### config.mk
export PLATFORM = asap7
export DESIGN_NAME = alu_sequencer
export DESIGN_NICKNAME = d
export VERILOG_FILES = /design/src/rtl/alu_sequencer.sv
export SDC_FILE = /design/constraint.sdc
export NUM_CORES = 1
export LEC_CHECK = 0
export BUFFER_PORTS_ARGS = -buffer_cell BUFx4_ASAP7_75t_R
export CAP_MARGIN = 10
export CORE_MARGIN = 2
export CORE_UTILIZATION = 40
export CORNER = WC
export CTS_BUF_LIST = BUFx16f_ASAP7_75t_R
export DETAILED_ROUTE_END_ITERATION = 12
export PLACE_DENSITY = 0.73
export REMOVE_ABC_BUFFERS = 1
export SYNTH_ARGS = -nofsm -noshare
export SYNTH_HDL_FRONTEND = slang
export SYNTH_SLANG_ARGS = --single-unit
### constraint.sdc
# times in ps, capacitances in fF
create_clock -name clk -period 423 [get_ports clk]
set_input_delay 105.75 -clock clk [delete_from_list [all_inputs] [get_ports clk]]
set_output_delay 105.75 -clock clk [all_outputs]
set_load 3 [all_outputs]
### src/rtl/alu_sequencer.sv
// alu_sequencer: valid/ready front end for a combinational 16-bit ALU that iterates single-bit shifts.
// Optional ALU_STICKY_OVF_EN adds ovf_clr/ovf_sticky, a sticky record of responses that reported overflow.
module alu_sequencer #(
    parameter int DATA_W = 16,
    parameter int CNT_W  = 4
) (
    input  logic              clk,
    input  logic              reset,
`ifdef ALU_STICKY_OVF_EN
    input  logic              ovf_clr,
    output logic              ovf_sticky,
`endif
    input  logic              req_valid,
    output logic              req_ready,
    input  logic [4:0]        req_op,
    input  logic [DATA_W-1:0] req_a,
    input  logic [DATA_W-1:0] req_b,
    input  logic [CNT_W-1:0]  req_count,
    output logic [DATA_W-1:0] alu_a,
    output logic [DATA_W-1:0] alu_b,
    output logic [4:0]        alu_op,
    input  logic [DATA_W-1:0] alu_q,
    input  logic [4:0]        alu_flags,
    output logic              rsp_valid,
    input  logic              rsp_ready,
    output logic [DATA_W-1:0] rsp_q,
    output logic [4:0]        rsp_flags,
    output logic              busy
);
    localparam logic [1:0] IDLE = 2'd0, EXEC = 2'd1, RESP = 2'd2;
    localparam logic [4:0] OP_XOR = 5'b11100, OP_QUIET = 5'b10000;
    logic [1:0]        state_q, state_d;
    logic [4:0]        op_q, op_d, flags_q, flags_d;
    logic [DATA_W-1:0] a_q, a_d, b_q, b_d, res_q, res_d;
    logic [CNT_W-1:0]  cnt_q, cnt_d;
    logic              req_shift, op_shift, zero_cnt, exec;
    assign req_shift = req_op[4] & req_op[3] & (req_op != OP_XOR);
    assign op_shift  = op_q[4] & op_q[3] & (op_q != OP_XOR);
    assign zero_cnt  = req_shift && req_count == '0;
    assign exec      = state_q == EXEC;
    assign req_ready = (state_q == IDLE) & ~reset;
    assign rsp_valid = state_q == RESP;
    assign busy      = state_q != IDLE;
    assign rsp_q     = res_q;
    assign rsp_flags = flags_q;
    assign alu_a     = exec ? a_q : '0;
    assign alu_b     = exec ? b_q : '0;
    assign alu_op    = exec ? op_q : OP_QUIET;
    always_comb begin
        state_d = state_q;
        op_d    = op_q;
        a_d     = a_q;
        b_d     = b_q;
        cnt_d   = cnt_q;
        res_d   = res_q;
        flags_d = flags_q;
        if (state_q == IDLE) begin
            if (req_valid) begin
                op_d    = req_op;
                a_d     = req_a;
                b_d     = req_b;
                cnt_d   = req_count;
                state_d = zero_cnt ? RESP : EXEC;
                res_d   = zero_cnt ? req_b : res_q;
                flags_d = zero_cnt ? {4'b0, req_b == '0} : flags_q;
            end
        end else if (exec) begin
            // each step overwrites the result, so only the final evaluation's flags survive
            res_d   = alu_q;
            flags_d = alu_flags;
            b_d     = op_shift ? alu_q : b_q;
            cnt_d   = op_shift ? cnt_q - CNT_W'(1) : cnt_q;
            state_d = (!op_shift || cnt_q == CNT_W'(1)) ? RESP : EXEC;
        end else begin
            state_d = (state_q == RESP && !rsp_ready) ? RESP : IDLE;
        end
    end
    always_ff @(posedge clk) begin
        if (reset) begin
            state_q <= IDLE;
            op_q    <= '0;
            a_q     <= '0;
            b_q     <= '0;
            cnt_q   <= '0;
            res_q   <= '0;
            flags_q <= '0;
        end else begin
            state_q <= state_d;
            op_q    <= op_d;
            a_q     <= a_d;
            b_q     <= b_d;
            cnt_q   <= cnt_d;
            res_q   <= res_d;
            flags_q <= flags_d;
        end
    end
`ifdef ALU_STICKY_OVF_EN
    logic ovf_q, ovf_d;
    assign ovf_d      = (ovf_q & ~ovf_clr) | (rsp_valid & rsp_ready & flags_q[4]);
    assign ovf_sticky = ovf_q;
    always_ff @(posedge clk) begin
        if (reset) ovf_q <= 1'b0;
        else ovf_q <= ovf_d;
    end
`endif
endmodule
---- Yosys cells after proc, flatten, opt, wreduce, memory -nomap -nowiden ----
Cells that the tools add are included.
word-level totals
  register bits after elaboration ......... 64
  output and inout bits ................... 61
  bits of input ports ..................... 66
cells by class
  mux-type cells .......................... 25
  reduce and logical (&&, ||, !) cells .... 14
  add/subtract/negate cells ............... 1
  equality and inequality tests ........... 7
  bitwise logic cells ..................... 6
operator list
  kind                 number
  $mux 16              10
  $mux 5               5
  $logic_not 16->1     1
  $mux 4               4
  $mux 2               6
  $ne 5x5->1 const B   2
  $reduce_and 3->1     2
  $reduce_bool 2->1    3
  $and 1x1->1          5
  $eq 4x1->1 const B   1
  $logic_not 4->1      1
  $ne 2x2->1 const B   2
  $sub 4x1->4 const B  1
  $eq 2x1->1 const B   1
  $eq 2x2->1 const B   1
  $logic_and 1x1->1    2
  $logic_not 1->1      2
  $logic_not 2->1      1
  $reduce_and 2->1     1
  $logic_or 1x1->1     1
  $not 1->1            1

---- Logic depth before layout (Yosys ltp) ----
Gate-level depths: netlist of run 1.
  depth in word-level cells ............... 7
  mapped depth ............................ 7

---- Least setup slack after synthesis of run 1 ----
OpenSTA, ideal clock, no wires.
  kind .................................... register to output
  start ................................... register state_q[1]
  end ..................................... output port alu_a[10]
  slack ................................... -33.1 ps
  stages on the path, launching flop included .. 6
  buffers on the path ..................... 3
  arrival ................................. 350.4 ps
  required time ........................... 317.2 ps
  cell sequence ........................... DFFHQNx1 BUFx3 BUFx2 NAND2x1 BUFx2 NOR2x1
between the ends
  word-level cells in the longest chain between the ends .. 2
ends and longest elaborated chain
  element                 line  text
  start, declared         32    logic [1:0] state_q, state_d;
  start signal, assigned  88    state_q <= state_d;
  $eq 2x1->1              40    assign exec = state_q == EXEC;
  $mux 16                 46    assign alu_a = exec ? a_q : '0;
  end, declared           19    output logic [DATA_W-1:0] alu_a,
Every way passes these cells.

---- Final worst setup path of run 1 ----
  start ................................... register state_q[1]
  end ..................................... output port alu_a[15]
The elaborated chain is that of the path after synthesis.

==> out/metrics.cfg, run 1 <==
[outcome]
status = finished, violations left
violations = setup timing

[routing]
wl_per_cell_um = 2.208
first_pass_iters = 4
final_antenna_net_count = 0
wl_mm = 1.287
viasPerCell = 6.542
via_count = 3814
remaining_drc_errors = 0
drt_iter0_markers = 94

[hold_path]
hold_class = primary input to register
min_to = cnt_q[3]
hp-start = reset
hold_path_depth = 2

[sta]
setup_violations = 32
layout_min_cycle_time_ps = 428.7
setup_slack_ps = -5.714
slew_headroom_pct = 63.62
slew_violations = 0
hold_viol_final = 0
post-route-period-util_pct = 101.4
rsz0062_at_grt = true
finClkSkew_ps = 4.097
finalSetupTns_ps = -100.9
max_slew.worst_pin.slew_ps = 116.4
fmax_mhz = 2333

[layout]
regArea_sq_um = 18.66
drive_gt1_share_pct = 57.09
fill_cells = 618
diodes = 0
area_delta_synth_final_pct = 37.28
finish.utilization_pct = 56.23
nets = 564
multi_input_area_sq_um = 25.47

[clock_tree]
tritoncts = built
clkTransAtPathRegs_ps = 14
root_buffer = BUFx16f
clkSinkCount = 64
h-tree-depth = 3
cts_buffers = 9
cts_buffer_depth = 2
clock_latency_ps = 64

[setup_path]
critPathKind = register to output pin
reg2reg_depth = 7
path_max_fanout = 6
worst_setup_path_end_kind = output pin
setup.worst_path.start_class = register
worstPathRequired_ps = 317
r2r_slack_ps = 18
reg2reg_from = state_q[1]
worstReg2RegEnd = b_q[15]
arrival_ps = 323

[pwr]
total_power_w = 0.0005214
leakagePower_nw = 1065
ir_drop_mv = 4.865
power.density_nw_per_um2 = 7493

[floorplanning]
core_sq_um = 123.7
die_area_sq_um = 232.7
dieHeight_um = 15.26
die_w_um = 15.26
rows = 41
start_util_pct = 40.96
io_pins = 127

[place]
port_buffers = 126
dp_hpwl_um = 919
globalplace.congestion = 0.5440
pre_cts_ws_ps = -30.88

[logic_synthesis]
synth.distinct_cells = 24
postSynthAreaPerCell_sq_um = 0.1230
syn_inst = 412
ys_seq_area_share_pct = 36.82
synth_seq_cells = 64
yosysWarnings = 1
synth_area_sq_um = 50.68

[grt]
first_global_vias = 3770
grt_pass1_wl_mm = 1.999
track_usage_pct = 6.801
grt-ovfl-total = 0
grt_max_degree = 42

[job]
maxCapViolations = 0

-- worst max-delay path, cell delays in order, from the launching register on --
cell and delay, ps:
DFFHQNx1 96, NAND2x2 40, BUFx6f 38, BUFx12f 29, NOR2x2 18, BUFx6f 31
-- cell type report --
cell class	instances	area share [%]
clock buffer	9	4.149
clock inverter	5	0.3772
inverter	29	1.907
multi-input combinational	236	36.61
sequential	64	26.82
tap	82	3.437
timing repair buffer	158	26.70
-- worst max path at each step --
stage / startpoint / end / slack [ps] / depth (start not counted)
final: state_q[1] / alu_a[15] / -6 / 5
after global routing: state_q[0] / alu_b[3] / -19 / 6
after CTS: state_q[0] / alu_a[8] / -12 / 6
after detailed placement: req_b[5] / rsp_flags[0] / -31 / 6
after global placement: req_b[5] / rsp_flags[0] / -27 / 6
after floorplan: state_q[1] / alu_a[0] / -260 / 2
-- stage by stage --
stage	area (sq um)	hold slack (ps)	instances
global route	69.58	66.24	583
global placement	59.98	102.7	552
detailed placement	59.98	103.2	552
finish	69.58	66.10	583
CTS	68.56	65.41	583
floorplan	43.26	96.79	329
-- registers in the layout, indices dropped and copies added, names as in the netlist --
signal / count
rsp_flags: 5
op_q: 5
cnt_q: 4
state_q: 2
b_q: 16
rsp_q: 16
a_q: 16
-- timing repair --
item                                    in CTS  in global routing
endpoints found under the setup margin      38                 55
pin swaps                                    1                  0
setup buffers                               13                  2
hold buffers                                 0                  0
cloned                                       4                  0
gates resized for setup                    118                 22
-- cell usage after synthesis --
master | number | share of area, %
OR5x1 | 3 | 0.69
OR4x1 | 3 | 0.60
AOI21x1 | 3 | 0.69
AO21x1 | 23 | 4.0
NAND2x1 | 59 | 10
AND3x1 | 21 | 3.6
BUFx3 | 24 | 4.1
OR2x2 | 1 | 0.17
AO22x1 | 1 | 0.26
XNOR2x2 | 1 | 0.32
INVx1 | 28 | 2.4
NOR2x1 | 37 | 6.4
AO32x1 | 6 | 1.4
INVx2 | 1 | 0.12
OA21x2 | 5 | 1.0
DFFHQNx1 | 64 | 37
AND4x1 | 1 | 0.20
OAI22x1 | 2 | 0.58
BUFx2 | 45 | 6.5
OA211x2 | 55 | 13
AOI211x1 | 2 | 0.69
BUFx6f | 14 | 4.0
AND2x4 | 3 | 0.86
AND2x2 | 10 | 1.7
-- cells by family after synthesis --
family	synth area share, %
flip-flops	36.82
XOR/XNOR	0.3165
AND/OR/NAND/NOR	24.45
buffers and inverters	17.17
AO/OA/AOI/OAI	21.23
-- layer usage --
metal	wire, um	global-route usage [%]
M5	110	3.797
M7	0	0
M4	160	4.253
M3	554	11.77
M6	0	0
M2	461	13.97
-- layout by cell type, fill, tap and decap left out, types with 3 or more instances in the layout --
cell type	count
AND2x2	10
AND2x4	3
AND3x1	21
AO21x1	23
AO32x1	6
AOI21x1	3
BUFx12f	6
BUFx16f	9
BUFx2	13
BUFx3	3
BUFx4	91
BUFx6f	43
DFFHQNx1	64
INVx1	27
INVx2	7
NAND2x1	57
NOR2x2	35
OA211x2	55
OA21x2	5
OR4x1	3
OR5x1	3
-- where the power goes --
group / internal [W] / switching [W]
clock network: 0.000116 / 0.0000599
registers: 0.000169 / 0.0000168
logic: 0.0000870 / 0.0000721
Note: power is estimated with default switching activity, not from simulation.
==> run 2, diff against run 1 <==
CELL_PAD_IN_SITES_DETAIL_PLACEMENT = 0   (was default)
CELL_PAD_IN_SITES_GLOBAL_PLACEMENT = 1   (was default)
CORE_UTILIZATION = 36   (was 40)
PLACE_DENSITY = 0.84   (was 0.73)
TNS_END_PERCENT = 20   (was default)
==> out/metrics.cfg, run 2 (synthesis results as in run 1) <==
[sta]
slew_headroom_pct = 65.92  ; +2.3 points
setup_slack_ps = -9.586  ; -3.872 ps
whs_ps = 67.43  ; +1.326 ps
finClkSkew_ps = 4.416  ; +0.3187 ps
fmax_mhz = 2312  ; -0.90%
max_slew.worst_pin.slew_ps = 109.1  ; -7.356 ps
slew_violations = 0  ; unchanged
rsz0062_at_grt = true
post-route-period-util_pct = 102.3  ; +0.92 points
hold_viol_final = 0  ; unchanged
setup_violations = 27  ; -16%
layout_min_cycle_time_ps = 432.6  ; +3.872 ps

[floorplanning]
core_sq_um = 136.7  ; +10%
die_area_sq_um = 251.7  ; +8.1%
die_w_um = 15.86  ; +4.0%
io_pins = 127  ; unchanged
start_util_pct = 37.08  ; -3.9 points
rows = 43  ; +4.9%
dieHeight_um = 15.86  ; +4.0%

[routing]
m4_length_um = 144  ; -10%
dr_wl_m3_um = 519  ; -6.3%
first_pass_iters = 3  ; -1
viasPerCell = 6.399  ; -2.2%
wl_per_cell_um = 2.170  ; -1.7%
drt_iter0_markers = 96  ; +2.1%
remaining_drc_errors = 0  ; unchanged
wl_mm = 1.278  ; -0.70%
via_count = 3769  ; -1.2%
final_antenna_net_count = 0  ; unchanged
wl_m2_um = 494  ; +7.2%

[clock_tree]
cts_buffer_depth = 2  ; unchanged
h-tree-depth = 3  ; unchanged
clkTransAtPathRegs_ps = 14  ; about the same
tritoncts = built
clkSinkCount = 64  ; unchanged
root_buffer = BUFx16f
cts_buffers = 9  ; unchanged
clock_latency_ps = 65  ; about the same
hold_buffers = 0  ; unchanged

[pwr]
total_power_w = 0.0005139  ; -1.4%
power.density_nw_per_um2 = 7540  ; +0.62%
ir_drop_mv = 2.792  ; -43%
leakagePower_nw = 1023  ; -3.9%

[setup_path]
worst-path-buf-inv = 3  ; unchanged
critPathKind = register to output pin
path_max_fanout = 18  ; +12
cp_cell_sequence = BUFx3, BUFx12f, AND2x4, NAND2x2, BUFx6f
arrival_ps = 327  ; +4 ps
worstReg2RegEnd = b_q[8]
slowest_stage = DFFHQNx1
setup.worst_path.start_class = register
r2r_slack_ps = 21  ; +3 ps
critPathTopFamily = buffers and inverters
worst_setup_path_end_kind = output pin
crit_path_max_incr_delay_ps = 96  ; about the same
reg2reg_from = state_q[0]
cp-startpoint = state_q[1]
worstPathRequired_ps = 317  ; about the same
reg2reg_depth = 8  ; +1

[layout]
final_common_cell = BUFx4
final_cell_mix = BUFx4, DFFHQNx1, NAND2x1
drive_gt1_share_pct = 52.88  ; -4.2 points
stdcell_area_sq_um = 68.16  ; -2.0%
instances_no_fill = 589  ; +1.0%
fill_cells = 697  ; +13%
diodes = 0  ; unchanged
nets = 565  ; +0.18%
area_delta_synth_final_pct = 34.49
finish.utilization_pct = 49.87  ; -6.4 points

[place]
globalplace.congestion = 0.5672  ; +4.3%
dp_hpwl_um = 969.2  ; +5.5%
postPlaceCellArea_sq_um = 60.62  ; +1.1%
dp.cells = 563  ; +2.0%
port_buffers = 126  ; unchanged

[grt]
grt_pass1_wl_mm = 1.926  ; -3.7%
grt_max_degree = 40  ; -4.8%
grt-ovfl-total = 0  ; unchanged
first_global_vias = 3757  ; -0.34%
track_usage_pct = 6.167  ; -0.63 points

[hold_path]
hp-start = reset
min_to = cnt_q[3]
hold_class = primary input to register
hold_path_depth = 2  ; unchanged

[outcome]
violations = setup timing
status = finished, violations left

[job]
maxCapViolations = 0  ; unchanged

[run 2: cell types whose count changed in the layout (fill, tap and decap cells not counted), moves of 3 or more]
cell / before / now
INVx2: 7 / 4
NOR2x1: 2 / 23
NOR2x2: 35 / 14
BUFx4f: 1 / 12
BUFx4: 91 / 87
BUFx6f: 43 / 35
BUFx2: 13 / 16
[run 2: area by class of cell]
class / instances / area, sq um / share of cell area (%)
clock buffer: 9 / 2.887 / 4.235
sequential: 64 / 18.66 / 27.38
clock inverter: 6 / 0.2916 / 0.4278
tap: 86 / 2.508 / 3.679
timing repair buffer: 159 / 18.18 / 26.67
multi-input combinational: 236 / 24.26 / 35.59
inverter: 29 / 1.371 / 2.011
[run 2: worst max path at each step]
stage	end	slack, ps	cells after the start
final	alu_op[4]	-10	5
after global routing	alu_op[4]	-19	5
after CTS	alu_op[0]	-11	6
after detailed placement	rsp_flags[0]	-35	6
after global placement	rsp_flags[0]	-28	6
after floorplan	alu_a[0]	-260	2
[run 2: worst reg2reg max path: stages (launching register included)]
cell      delay [ps]
DFFHQNx1          84
BUFx2             39
BUFx3             30
BUFx4f            35
AND3x2            35
AOI21x1           38
BUFx4f            57
NAND2x1           20
OA211x2           54
[run 2: per-stage QoR]
step	setup slack [ps]	setup TNS (ps)
global route	-19.47	-525.6
finish	-9.586	-66.05
floorplan	-259.5	-17351
detailed placement	-35.37	-35.37
global placement	-28.40	-28.40
CTS	-11.00	-241.6
[run 2: per-layer routing]
metal	GRT usage, %	part of all wire [%]	up-vias
M4	3.556	11	92
M3	10.49	41	223
M2	12.80	39	1945
M7	0	0	-
M5	3.886	9.3	2
M1	-	-	1507
M6	0	0	0
[run 2: what timing repair did]
item | CTS | global route
setup endpoints to repair | 39 | 39
setup buffers | 9 | 1
pin swaps | 2 | 0
cloned | 2 | 0
resized for setup | 97 | 19
[run 2: where the power goes]
group          internal (W)  switching (W)  leakage (nW)  total (W)
sequential         0.000169      0.0000147           177   0.000184
clock              0.000116      0.0000596          66.5   0.000175
combinational     0.0000843      0.0000696           780   0.000155
total              0.000369       0.000144          1020   0.000514
